===== src/rtl/mem_miss_ctrl.sv =====
// ============================================================================
// Module   : mem_miss_ctrl
// Purpose  : Arbitrates I-cache and D-cache misses onto one unified memory
//            port. Dirty victims are written back before the D fill. A wait
//            timeout drops the controller into a sticky error state.
// Options  : MISS_CNT_EN adds saturating miss/writeback event counters.
// Revision : 1.0 - initial release
// ============================================================================
`default_nettype none

module mem_miss_ctrl #(
  parameter int ADDR_W   = 14,
  parameter int LINE_W   = 64,
  parameter int MAX_WAIT = 255
) (
  input  logic              clk,
  input  logic              rst,
  input  logic              i_hit,
  input  logic [ADDR_W-1:0] i_addr,
  input  logic              d_req,
  input  logic              d_hit,
  input  logic              d_dirty,
  input  logic [ADDR_W-1:0] d_addr,
  input  logic [ADDR_W-1:0] d_victim_addr,
  input  logic              mem_rdy,
  output logic              mem_re,
  output logic              mem_we,
  output logic [ADDR_W-1:0] mem_addr,
  output logic              i_fill,
  output logic              d_fill,
  output logic              stall,
`ifdef MISS_CNT_EN
  output logic [15:0]       i_miss_cnt,
  output logic [15:0]       d_miss_cnt,
  output logic [15:0]       wb_cnt,
`endif
  output logic              timeout
);

  localparam int CNT_W = $clog2(MAX_WAIT + 1);
  localparam logic [CNT_W-1:0] WAIT_LAST = CNT_W'(MAX_WAIT - 1);

  // The line datapath lives in the caches; the width is only sanity-checked.
  if ((LINE_W % 16) != 0) begin : g_line_w_chk
    $error("LINE_W must be a multiple of 16");
  end

  typedef enum logic [2:0] {
    S_IDLE  = 3'd0,
    S_WB    = 3'd1,
    S_DFILL = 3'd2,
    S_IFILL = 3'd3,
    S_ERR   = 3'd4
  } state_t;

  state_t            state_q, state_d;
  logic [CNT_W-1:0]  wait_q, wait_d;
  logic [ADDR_W-1:0] addr_q, addr_d;
  logic              d_miss, i_miss;

  assign d_miss = d_req & ~d_hit;
  assign i_miss = ~i_hit;

  // Next-state, wait counter and captured request address.
  always_comb begin
    state_d = state_q;
    wait_d  = wait_q;
    addr_d  = addr_q;
    case (state_q)
      S_IDLE: begin
        // D misses win; a simultaneous I miss is re-seen after the D fill.
        if (d_miss && d_dirty) begin
          state_d = S_WB;
          addr_d  = d_victim_addr;
          wait_d  = '0;
        end else if (d_miss) begin
          state_d = S_DFILL;
          addr_d  = d_addr;
          wait_d  = '0;
        end else if (i_miss) begin
          state_d = S_IFILL;
          addr_d  = i_addr;
          wait_d  = '0;
        end
      end
      S_WB, S_DFILL, S_IFILL: begin
        if (mem_rdy) begin
          wait_d = '0;
          if (state_q == S_WB) begin
            state_d = S_DFILL;
            addr_d  = d_addr;
          end else begin
            // Always pass through IDLE so the fresh fill is seen as a hit.
            state_d = S_IDLE;
          end
        end else if (wait_q == WAIT_LAST) begin
          state_d = S_ERR;
        end else begin
          wait_d = wait_q + 1'b1;
        end
      end
      S_ERR:   state_d = S_ERR;
      default: state_d = S_IDLE;
    endcase
  end

  // State, counter and address registers.
  always_ff @(posedge clk) begin
    if (rst) begin
      state_q <= S_IDLE;
      wait_q  <= '0;
      addr_q  <= '0;
    end else begin
      state_q <= state_d;
      wait_q  <= wait_d;
      addr_q  <= addr_d;
    end
  end

  assign mem_we   = (state_q == S_WB);
  assign mem_re   = (state_q == S_DFILL) || (state_q == S_IFILL);
  assign mem_addr = addr_q;
  // A reset in the completion cycle abandons the fill.
  assign d_fill   = (state_q == S_DFILL) && mem_rdy && !rst;
  assign i_fill   = (state_q == S_IFILL) && mem_rdy && !rst;
  assign timeout  = (state_q == S_ERR);
  assign stall    = (state_q != S_IDLE) || d_miss || i_miss;

`ifdef MISS_CNT_EN
  logic [15:0] i_miss_cnt_q, i_miss_cnt_d;
  logic [15:0] d_miss_cnt_q, d_miss_cnt_d;
  logic [15:0] wb_cnt_q, wb_cnt_d;

  // Count state entries, saturating at all-ones.
  always_comb begin
    i_miss_cnt_d = i_miss_cnt_q;
    d_miss_cnt_d = d_miss_cnt_q;
    wb_cnt_d     = wb_cnt_q;
    if (state_d == S_IFILL && state_q != S_IFILL && i_miss_cnt_q != 16'hFFFF)
      i_miss_cnt_d = i_miss_cnt_q + 16'd1;
    if (state_d == S_DFILL && state_q != S_DFILL && d_miss_cnt_q != 16'hFFFF)
      d_miss_cnt_d = d_miss_cnt_q + 16'd1;
    if (state_d == S_WB && state_q != S_WB && wb_cnt_q != 16'hFFFF)
      wb_cnt_d = wb_cnt_q + 16'd1;
  end

  // Event counter registers.
  always_ff @(posedge clk) begin
    if (rst) begin
      i_miss_cnt_q <= '0;
      d_miss_cnt_q <= '0;
      wb_cnt_q     <= '0;
    end else begin
      i_miss_cnt_q <= i_miss_cnt_d;
      d_miss_cnt_q <= d_miss_cnt_d;
      wb_cnt_q     <= wb_cnt_d;
    end
  end

  assign i_miss_cnt = i_miss_cnt_q;
  assign d_miss_cnt = d_miss_cnt_q;
  assign wb_cnt     = wb_cnt_q;
`endif

endmodule

`default_nettype wire


===== config.mk =====
export PLATFORM = ihp-sg13g2
export DESIGN_NAME = mem_miss_ctrl
export DESIGN_NICKNAME = d
export VERILOG_FILES = /design/src/rtl/mem_miss_ctrl.sv
export SDC_FILE = /design/constraint.sdc
export NUM_CORES = 1
export LEC_CHECK = 0
export BUFFER_PORTS_ARGS = -buffer_cell sg13g2_buf_4
export CAP_MARGIN = 20
export CORE_AREA = 22 22 100 103
export CTS_BUF_LIST = sg13g2_buf_4 sg13g2_buf_8 sg13g2_buf_16
export DETAILED_ROUTE_END_ITERATION = 10
export DIE_AREA = 0 0 122 125
export GPL_ROUTABILITY_DRIVEN = 0
export PLACE_DENSITY = 0.79
export SYNTH_ARGS = -nofsm -noshare
export SYNTH_HDL_FRONTEND = slang
export SYNTH_SLANG_ARGS = --single-unit

===== constraint.sdc =====
create_clock -name clk -period 1.5 [get_ports clk]
set_input_delay 0.15 -clock clk [delete_from_list [all_inputs] [get_ports clk]]
set_output_delay 0.15 -clock clk [all_outputs]
set_load 0.03 [all_outputs]

Word-level counts from Yosys, hierarchy flattened. Index checks and enable logic that the tools add are counted.

Input port bits: 49. Bits in registers: 25. Output and inout bits: 20. Logic and storage cells: 52.

Mux-type cells: 19. Eq/ne operators: 10. Bitwise logic cells: 3. Reduce and logical (&&, ||, !) cells: 16. $add $sub $neg: 1.

Operators with widths (count): 2-to-1 mux 14 bit (5); 2-to-1 mux 8 bit (5); case mux 14 bit (2 select lines) (1); case mux 8 bit (2 select lines) (1); 2-to-1 mux 3 bit (5); case mux 3 bit (3 select lines) (1); adder 8 x 1 -> 8 bit (second input constant) (1); == test 8 bit (second input constant) (1); == test 3 x 2 -> 1 bit (second input constant) (2); != test 3 bit (second input constant) (2); logical AND 1 bit (5); != test 2 bit (second input constant) (2); != test 4 bit (second input constant) (1); AND reduction 4 bit (1); == test 3 x 1 -> 1 bit (second input constant) (1); == test 3 bit (second input constant) (1); zero test 3 bit (1); logical OR 1 bit (3); AND reduction 3 bit (1); nonzero test 3 bit (1); OR reduction 3 bit (1); 2-to-1 mux 2 bit (1); inverter 1 bit (2); AND reduction 2 bit (1); other kinds (3) (3).

Logic depth before layout (Yosys ltp). Gate-level depths: netlist of run 1.

Depth after elaboration: 5. Depth in mapped cells: 7. Mapped depth without buffers: 5.

Least setup slack after synthesis of run 1. No wires, ideal clock.

Path type: register to register. Start point: reg wait_q[3]. End point: reg wait_q[7]. Data arrival time: 0.956 ns. Setup slack: 0.423 ns. Library setup time: 0.122 ns. Required time: 1.378 ns. Clock period less this slack: 1.077 ns. Path buffers: 1. Cell stages (with the launch flop): 7. Cells stage by stage: dfrbpq_1 -> nand3_1 -> nor4_1 -> a221oi_1 -> buf_4 -> nand3_1 -> mux2_1.

Longest elaborated chain between the ends: 4. Elaborated cells between the ends (all ways): 7. Classes of those cells: 1 x add/sub; 2 x eq/ne; 3 x mux; 1 x reduce/logical.

Ends and longest elaborated chain: start, declared (RTL line 57) `logic [CNT_W-1:0] wait_q, wait_d;`; start signal, assigned (RTL line 115) `wait_q <= wait_d;`; adder 8 x 1 -> 8 bit (RTL line 99) `wait_d = wait_q + 1'b1;`; 2-to-1 mux 8 bit (RTL line 96) `end else if (wait_q == WAIT_LAST) begin`; 2-to-1 mux 8 bit (RTL line 87) `if (mem_rdy) begin`; case mux 8 bit (2 select lines) (RTL line 69) `case (state_q)`.

Several ways; a longest one is shown, not always the timed one. The select of a mux whose other input is x is not followed. A chain may end at the register's enable or synchronous reset.

Final worst setup path of run 1.
Start point: reg wait_q[3]. End point: reg wait_q[1].

Longest elaborated chain between the ends: 3.

Ends and longest elaborated chain (RTL line): == test 8 bit (96); != test 3 bit (no line); AND reduction 3 bit (no line).

Every way passes these cells.

==> reports/results.ini, run 1 <==
[logic_synthesis]
synth.yosys.warnings = 1
synth_cell_types = 29
syn_area_per_cell_um2 = 13.3
syn_area_um2 = 2920
seq_area_frac_synth = 0.420
ys_ff_latch = 25
synth_cells = 219
synthFlopType = dfrbpq_1

[sta]
max_freq_ghz = 0.772
worst_slew_pin_slew_ps = 401
finalCritPeriodShare = 0.863
hold_viol_final = 0
drv_fanout = 0
setup_viol = 0
slew_headroom = 0.840
min_period_ps = 1300
rsz0062_at_grt = false
finalMaxSlewViolations = 0
skew_ps = 9.53
finalSetupTns_ps = 0

[min_path]
hp-start = d_addr[11]
min_to = mem_addr[11]
hold_depth = 4
min_path_type = input port to flip-flop

[drt]
ant_nets = 0
drt-wirelength-per-cell_um = 22.8
viasPerCell = 5.24
drt-metal2-wl_um = 3870
num_vias = 1697
finalWirelength_um = 7400
drt-initial-drc-count = 69
drc_errors = 0
wl_metal3_um = 3420
first_pass_iters = 4
metal4WireLength_um = 102

[clock_network]
path_clk_slew_ps = 60
cts_setup_buffers = 0
cts_resized = 0
cts_sinks = 25
cts_buffers = 5
tritoncts = done
cts_buffer_depth = 2
root_buffer = buf_4
htreeDepth = 2
clkLatencyLatePin_ps = 200
hold_buffers = 0

[critical_path]
cp-start-kind = flip-flop
worstPathMaxFanout = 7
crit_path_max_incr_delay_ps = 260
rr_startpoint = wait_q[3]
reg2reg_depth = 6
cp.required_ps = 1570
crit_buf_inv = 1
crit_chain = nand3_1 -> nor4_1 -> a221oi_1 -> buf_1 -> and2_1 -> o21ai_1
rrSetupSlack_ps = 200
arrival_ps = 1360
critical-path-slowest-cell = a221oi_1
rr_endpoint = wait_q[1]
crit_family = simple AND/OR/NAND/NOR gates
cp-end-kind = flip-flop
critical_path_class = flip-flop to flip-flop

[finish]
n_antenna_cell = 0
drive_above_1_share = 0.244
postLayoutCoreUtil = 0.680
syn2layout_area_growth_pct = 44.1
fin_nets = 372
finalInstanceArea_um2 = 4200

[floorplanning]
core-area_um2 = 6170
die_y_um = 125
die_x_um = 122
fp-row-count = 21
dieArea_um2 = 15300
design.portCount = 69
taps = 0
initial_core_util = 0.472

[status]
status = complete, no violations

[pwr]
power-per-cell-area_nw_per_um2 = 481
p_leak_nw = 147
ir_drop_mv = 9.26

[global_route]
track_usage = 0.0692
antenna_found_initial = 0
grt_pass1_vias = 1809
grt_pass1_wl_um = 11600
overflow = 0
grt_max_degree = 9

[flow_run]
maxCapViolCount = 0

[place]
place_hpwl_um = 6240
placed_cell_area_um2 = 4110
io_buffers = 68

==> cells by family (layout without fill, tap and decap cells) <==
family	after synthesis	after routing	share of synthesized area
AO/OA/AOI/OAI	54	54	0.177
other	1	25	0.00249
flip-flops	25	25	0.420
buffers and inverters	18	99	0.0429
multiplexers	1	1	0.00622
AND/OR/NAND/NOR	120	120	0.352
==> power breakdown <==
part	internal [mW]	switching, mW	total [mW]
Sequential	1.03	0.0467	1.08
Clock	0.129	0.153	0.282
Combinational	0.292	0.369	0.661
Total	1.45	0.569	2.02
==> metal layers <==
layer   track usage  up-vias  part of all wire
Metal5            0        -                 0
Metal2        0.164      728              0.52
Metal3        0.117       24              0.46
Metal4            0        0             0.014
Metal1            -      945                 -
==> flip-flops by register name, summed over array words and instances, names as in the netlist <==
signal and cells:
wait_q 8, mem_addr 14, state_q 3
==> Yosys cell counts (2+ instances only) <==
| master | instances | share of area |
|---|---|---|
| a21oi_1 | 23 | 0.072 |
| nor2b_1 | 6 | 0.019 |
| nor3_1 | 2 | 0.0062 |
| nand3b_1 | 2 | 0.0087 |
| buf_1 | 8 | 0.020 |
| and4_1 | 3 | 0.015 |
| nand2_1 | 17 | 0.042 |
| o21ai_1 | 24 | 0.075 |
| and2_1 | 6 | 0.019 |
| a22oi_1 | 2 | 0.0074 |
| inv_1 | 8 | 0.015 |
| nor2_1 | 42 | 0.10 |
| nand2b_1 | 4 | 0.012 |
| dfrbpq_1 | 25 | 0.42 |
| or2_1 | 14 | 0.044 |
| nand3_1 | 18 | 0.056 |
| a21o_1 | 3 | 0.013 |
==> worst max-delay path by stage <==
stage	startpoint	endpoint	slack, ps	cells after the start
final	wait_q[3]	wait_q[1]	200	6
after CTS	wait_q[3]	wait_q[1]	220	6
after global placement	d_hit	wait_q[1]	220	7
after detailed placement	d_hit	wait_q[1]	220	7
after global routing	wait_q[3]	wait_q[1]	100	6
after floorplan	wait_q[3]	wait_q[7]	420	6
==> layout make-up <==
cell class / instances / area, um^2
multi-input cells: 175 / 1560
fillers: 331 / 1970
inverters: 8 / 43.5
clock buffers: 5 / 72.6
clock inverters: 3 / 16.3
repair buffers: 83 / 1100
tie cells: 25 / 181
flip-flops and latches: 25 / 1220
==> metrics by stage <==
stage / cells / power (mW) / hold WS, ps / setup slack [ps]
after floorplan: 243 / 1.46 / 270 / 423
after global placement: 316 / 1.75 / 287 / 224
after detailed placement: 316 / 1.75 / 292 / 220
after CTS: 324 / 2.03 / 215 / 224
after global routing: 324 / 2.12 / 208 / 96.6
final: 324 / 2.02 / 219 / 205
==> layout by cell type, fill, tap and decap left out, drive strengths merged, types with 2 or more instances in the layout <==
cell and count:
a21oi 24, nand2b 5, a21o 3, inv 11, nand3b 2, tiehi 25, nor3 3, and2 7
nor2b 6, o21ai 24, a22oi 2, and4 3, nand3 18, nor2 42, nand2 18, or2 14
dfrbpq 25, buf 88
==> worst reg2reg max path, stage by stage (launching register included) <==
cell	delay, ps
dfrbpq_1	220
nand3_1	150
nor4_1	240
a221oi_1	260
buf_1	140
and2_1	90
o21ai_1	80
Note: power is estimated with default switching activity, not from simulation.
==> inputs of run 2 (changes only) <==
BUFFER_PORTS_ARGS = not set   (was -buffer_cell sg13g2_buf_4)
DONT_BUFFER_PORTS = 1   (was not set)
PLACE_DENSITY = 0.65   (was 0.79)
==> reports/results.ini, run 2 (synthesized netlist as in run 1, its figures left out) <==
[place]
placed_cell_area_um2 = 3110
place_hpwl_um = 5370
io_buffers = 0
place_ws_ps = 200

[floorplanning]
die_x_um = 122
initial_core_util = 0.472
design.portCount = 69
die_y_um = 125
dieArea_um2 = 15300
fp-row-count = 21
taps = 0
core-area_um2 = 6170

[finish]
finalInstanceArea_um2 = 3250
syn2layout_area_growth_pct = 11.4
layout.cells.most_common = nor2_1
largest_reg_flops = 14
mostFrequentLayoutCells = 42 x nor2_1, 25 x dfrbpq_1, 25 x tiehi
fillers = 392
n_antenna_cell = 0
drive_above_1_share = 0.0388
fin_nets = 306

[drt]
metal4WireLength_um = 139
viasPerCell = 5.83
drt-initial-drc-count = 63
drt-wirelength-per-cell_um = 26.5
wl_metal3_um = 2920
ant_nets = 0
drc_errors = 0
num_vias = 1504
finalWirelength_um = 6840
drt-metal2-wl_um = 3790
first_pass_iters = 4

[global_route]
overflow = 0
grt_pass1_wl_um = 10100
grt_max_degree = 23
track_usage = 0.0630
antenna_found_initial = 0
grt_pass1_vias = 1514

[critical_path]
cp.required_ps = 1560
worstPathMaxFanout = 8
setup.worst_path.end = wait_q[4]
rr_endpoint = wait_q[4]
arrival_ps = 1400
rr_startpoint = wait_q[3]
rrSetupSlack_ps = 160
critical_path_class = flip-flop to flip-flop
reg2reg_depth = 6
crit_path_start = wait_q[3]
cp-end-kind = flip-flop
cp-start-kind = flip-flop

[pwr]
p_leak_nw = 187
ir_drop_mv = 3.10
power-per-cell-area_nw_per_um2 = 566
total_power_mw = 1.84

[sta]
worst_slew_pin_slew_ps = 450
skew_ps = 6.73
rsz0062_at_grt = false
finalMaxSlewViolations = 0
finalCritPeriodShare = 0.894
min_period_ps = 1340
max_freq_ghz = 0.746
slew_headroom = 0.821
finalSetupTns_ps = 0
drv_fanout = 1
setup_viol = 0
setup_ws_ps = 160
whs_ps = 90.2
hold_viol_final = 0

[status]
status = finished, violations left
violations = max-fanout violations

[flow_run]
maxCapViolCount = 0

[clock_network]
cts_setup_buffers = 0
cts_buffer_depth = 2
tritoncts = done
root_buffer = buf_4
cts_sinks = 25
htreeDepth = 2
cts_resized = 0
cts_buffers = 5
clkLatencyLatePin_ps = 200
path_clk_slew_ps = 50

[min_path]
hp-start = rst
min_path_type = input port to flip-flop

==> run 2: metal layers <==
| layer | track usage | share of wire |
|---|---|---|
| Metal5 | 0 | 0 |
| Metal3 | 0.0988 | 0.43 |
| Metal4 | 0 | 0.020 |
| Metal2 | 0.159 | 0.55 |
==> run 2: cell type report <==
class,count,area (um^2),area share
clock inverters,3,16.3,0.00503
multi-input cells,175,1560,0.480
repair buffers,17,151,0.0464
flip-flops and latches,25,1220,0.377
tie cells,25,181,0.0559
clock buffers,5,72.6,0.0223
inverters,8,43.5,0.0134
==> run 2: what timing repair did <==
item                                    4_1_cts  5_1_grt
hold endpoints to repair                      0        8
endpoints found under the setup margin        0        0
hold buffers                                  0        3
==> run 2: power breakdown <==
group / internal, mW / switching [mW]
clock network: 0.129 / 0.149
logic: 0.148 / 0.257
registers: 1.03 / 0.125
==> run 2: critical path: stages (launching register included) <==
cell and delay (ps):
dfrbpq_1 220, nand3_1 160, nor4_1 250, a221oi_1 280, buf_1 130, nand2b_1 80
a21oi_1 80
==> run 2: metrics by stage <==
| stage | util | cells |
|---|---|---|
| 2_1_floorplan | - | 243 |
| 3_3_place_gp | 0.504 | 247 |
| 3_5_place_dp | 0.504 | 247 |
| 4_1_cts | 0.518 | 255 |
| 5_1_grt | 0.526 | 258 |
| 6_report | 0.526 | 258 |
==> run 2: how the worst min path moves through the flow <==
stage,end,cells after the start,slack [ps]
3_5_place_dp,wait_q[5],1,220
3_3_place_gp,wait_q[5],1,210
4_1_cts,wait_q[5],1,4
2_1_floorplan,wait_q[2],2,270
5_1_grt,wait_q[2],2,80
6_report,wait_q[2],2,90
==> inputs of run 3 (changes only) <==
ABC_AREA = 1   (was not set)
CORE_AREA = 22 22 102 105   (was 22 22 100 103)
DIE_AREA = 0 0 124 127   (was 0 0 122 125)
PLACE_DENSITY = 0.66   (was 0.65)
REMOVE_ABC_BUFFERS = 1   (was not set)
==> reports/results.ini, run 3 <==
[floorplanning]
initial_core_util = 0.491
taps = 0
core-area_um2 = 6330
design.portCount = 69
fp-row-count = 21
die_y_um = 127
dieArea_um2 = 15700
die_x_um = 124

[critical_path]
critical-path-slowest-cell = dfrbpq_1
crit_path_max_incr_delay_ps = 240
rr_endpoint = mem_addr[8]
crit_chain = nor2_1 -> nor2_2 -> nand2b_2 -> nand2_1 -> nor2_2 -> buf_1 -> o21ai_1 -> nor2_1
rrSetupSlack_ps = 320
rr_startpoint = state_q[1]
reg2reg_depth = 8
critical_path_class = flip-flop to flip-flop
cp.required_ps = 1580
crit_family = simple AND/OR/NAND/NOR gates
cp-end-kind = flip-flop
cp.depth = 8
worstPathMaxFanout = 8
arrival_ps = 1260
crit_buf_inv = 1
cp-start-kind = flip-flop

[global_route]
grt_pass1_wl_um = 10300
track_usage = 0.0608
grt_max_degree = 9
overflow = 0
antenna_found_initial = 0
grt_pass1_vias = 1595

[clock_network]
hold_buffers = 1
path_clk_slew_ps = 50
clkLatencyLatePin_ps = 200
htreeDepth = 2
cts_sinks = 25
tritoncts = done
cts_resized = 0
cts_buffer_depth = 2
cts_setup_buffers = 0
cts_buffers = 5
root_buffer = buf_4

[drt]
drt-initial-drc-count = 78
drt-wirelength-per-cell_um = 23.3
finalWirelength_um = 6790
ant_nets = 0
first_pass_iters = 4
viasPerCell = 5.22
drc_errors = 0
num_vias = 1520

[sta]
rsz0062_at_grt = false
hold_viol_final = 0
max_freq_ghz = 0.847
min_period_ps = 1180
worst_slew_pin_slew_ps = 285
skew_ps = 4.96
finalCritPeriodShare = 0.787
whs_ps = 63.8
slew_headroom = 0.886
setup_viol = 0
drv_fanout = 0
setup_ws_ps = 320
finalMaxSlewViolations = 0
finalSetupTns_ps = 0

[pwr]
power-per-cell-area_nw_per_um2 = 720
ir_drop_mv = 7.25
p_leak_nw = 189
total_power_mw = 2.46

[logic_synthesis]
synth_top_cell_area_share = 0.395
synth.yosys.warnings = 1
syn_area_um2 = 3100
synth_most_common_cell = nand2_1
synth_cell_types = 22
ys_ff_latch = 25
synthFlopType = dfrbpq_1
seq_area_frac_synth = 0.395
synth_common_cells = 53 x nand2_1, 50 x nor2_1, 28 x nand2b_1, 25 x dfrbpq_1, 19 x o21ai_1
synth_cells = 248
synthTopCellsByArea = dfrbpq_1 39%, nand2_1 12%, nor2_1 12%
yosysTopAreaCell = dfrbpq_1
syn_area_per_cell_um2 = 12.5

[finish]
largest_reg_flops = 14
syn2layout_area_growth_pct = 10.1
mostFrequentLayoutCells = 53 x nand2_1, 50 x nor2_1, 28 x nand2b_1
finalInstanceArea_um2 = 3410
instances_no_fill = 291
postLayoutCoreUtil = 0.540
layout.cells.most_common = nand2_1
fillers = 394
fin_nets = 339
drive_above_1_share = 0.0928
n_antenna_cell = 0

[status]
status = complete, no violations

[min_path]
min_to = wait_q[5]
min_path_type = input port to flip-flop
hold_depth = 2
hp-start = rst

[place]
place_inst = 281
place_hpwl_um = 5530
placed_cell_area_um2 = 3290
io_buffers = 0
place_ws_ps = 343

[flow_run]
maxCapViolCount = 0

[run 3: report_power, final]
group	internal [mW]	switching (mW)
sequential	1.15	0.227
combinational	0.259	0.541
clock	0.129	0.152
[run 3: how the worst max path moves through the flow]
stage / endpoint / slack [ps] / start
after floorplan: mem_addr[0] / 350 / state_q[2]
after CTS: mem_addr[8] / 320 / state_q[1]
after global placement: mem_addr[4] / 350 / d_hit
after global routing: mem_addr[8] / 190 / state_q[1]
final: mem_addr[8] / 320 / state_q[1]
after detailed placement: mem_addr[8] / 340 / state_q[1]
[run 3: logic make-up (layout without fill, tap and decap cells)]
family	Yosys count	in the layout	synth area share
and+or+nand+nor	159	159	0.420
AOI/OAI and AO/OA	37	37	0.109
DFF	25	25	0.395
buffers and inverters	25	44	0.0690
other	1	25	0.00234
xor gates and xnor gates	1	1	0.00468
[run 3: layout make-up]
class | instances | area [um^2] | share of cell area
Clock buffer | 5 | 72.6 | 0.0213
Clock inverter | 3 | 16.3 | 0.00478
Inverter | 19 | 122 | 0.0356
Multi-Input combinational cell | 197 | 1660 | 0.485
Sequential cell | 25 | 1220 | 0.359
Tie cell | 25 | 181 | 0.0531
Timing Repair Buffer | 17 | 142 | 0.0414
[run 3: metal layers]
metal   global-route usage  up-vias  wire length, um
Metal1                   -      858                -
Metal2               0.157      647             3620
Metal3              0.0947       15             3110
Metal4                   0        0               63
Metal5                   0        -                0
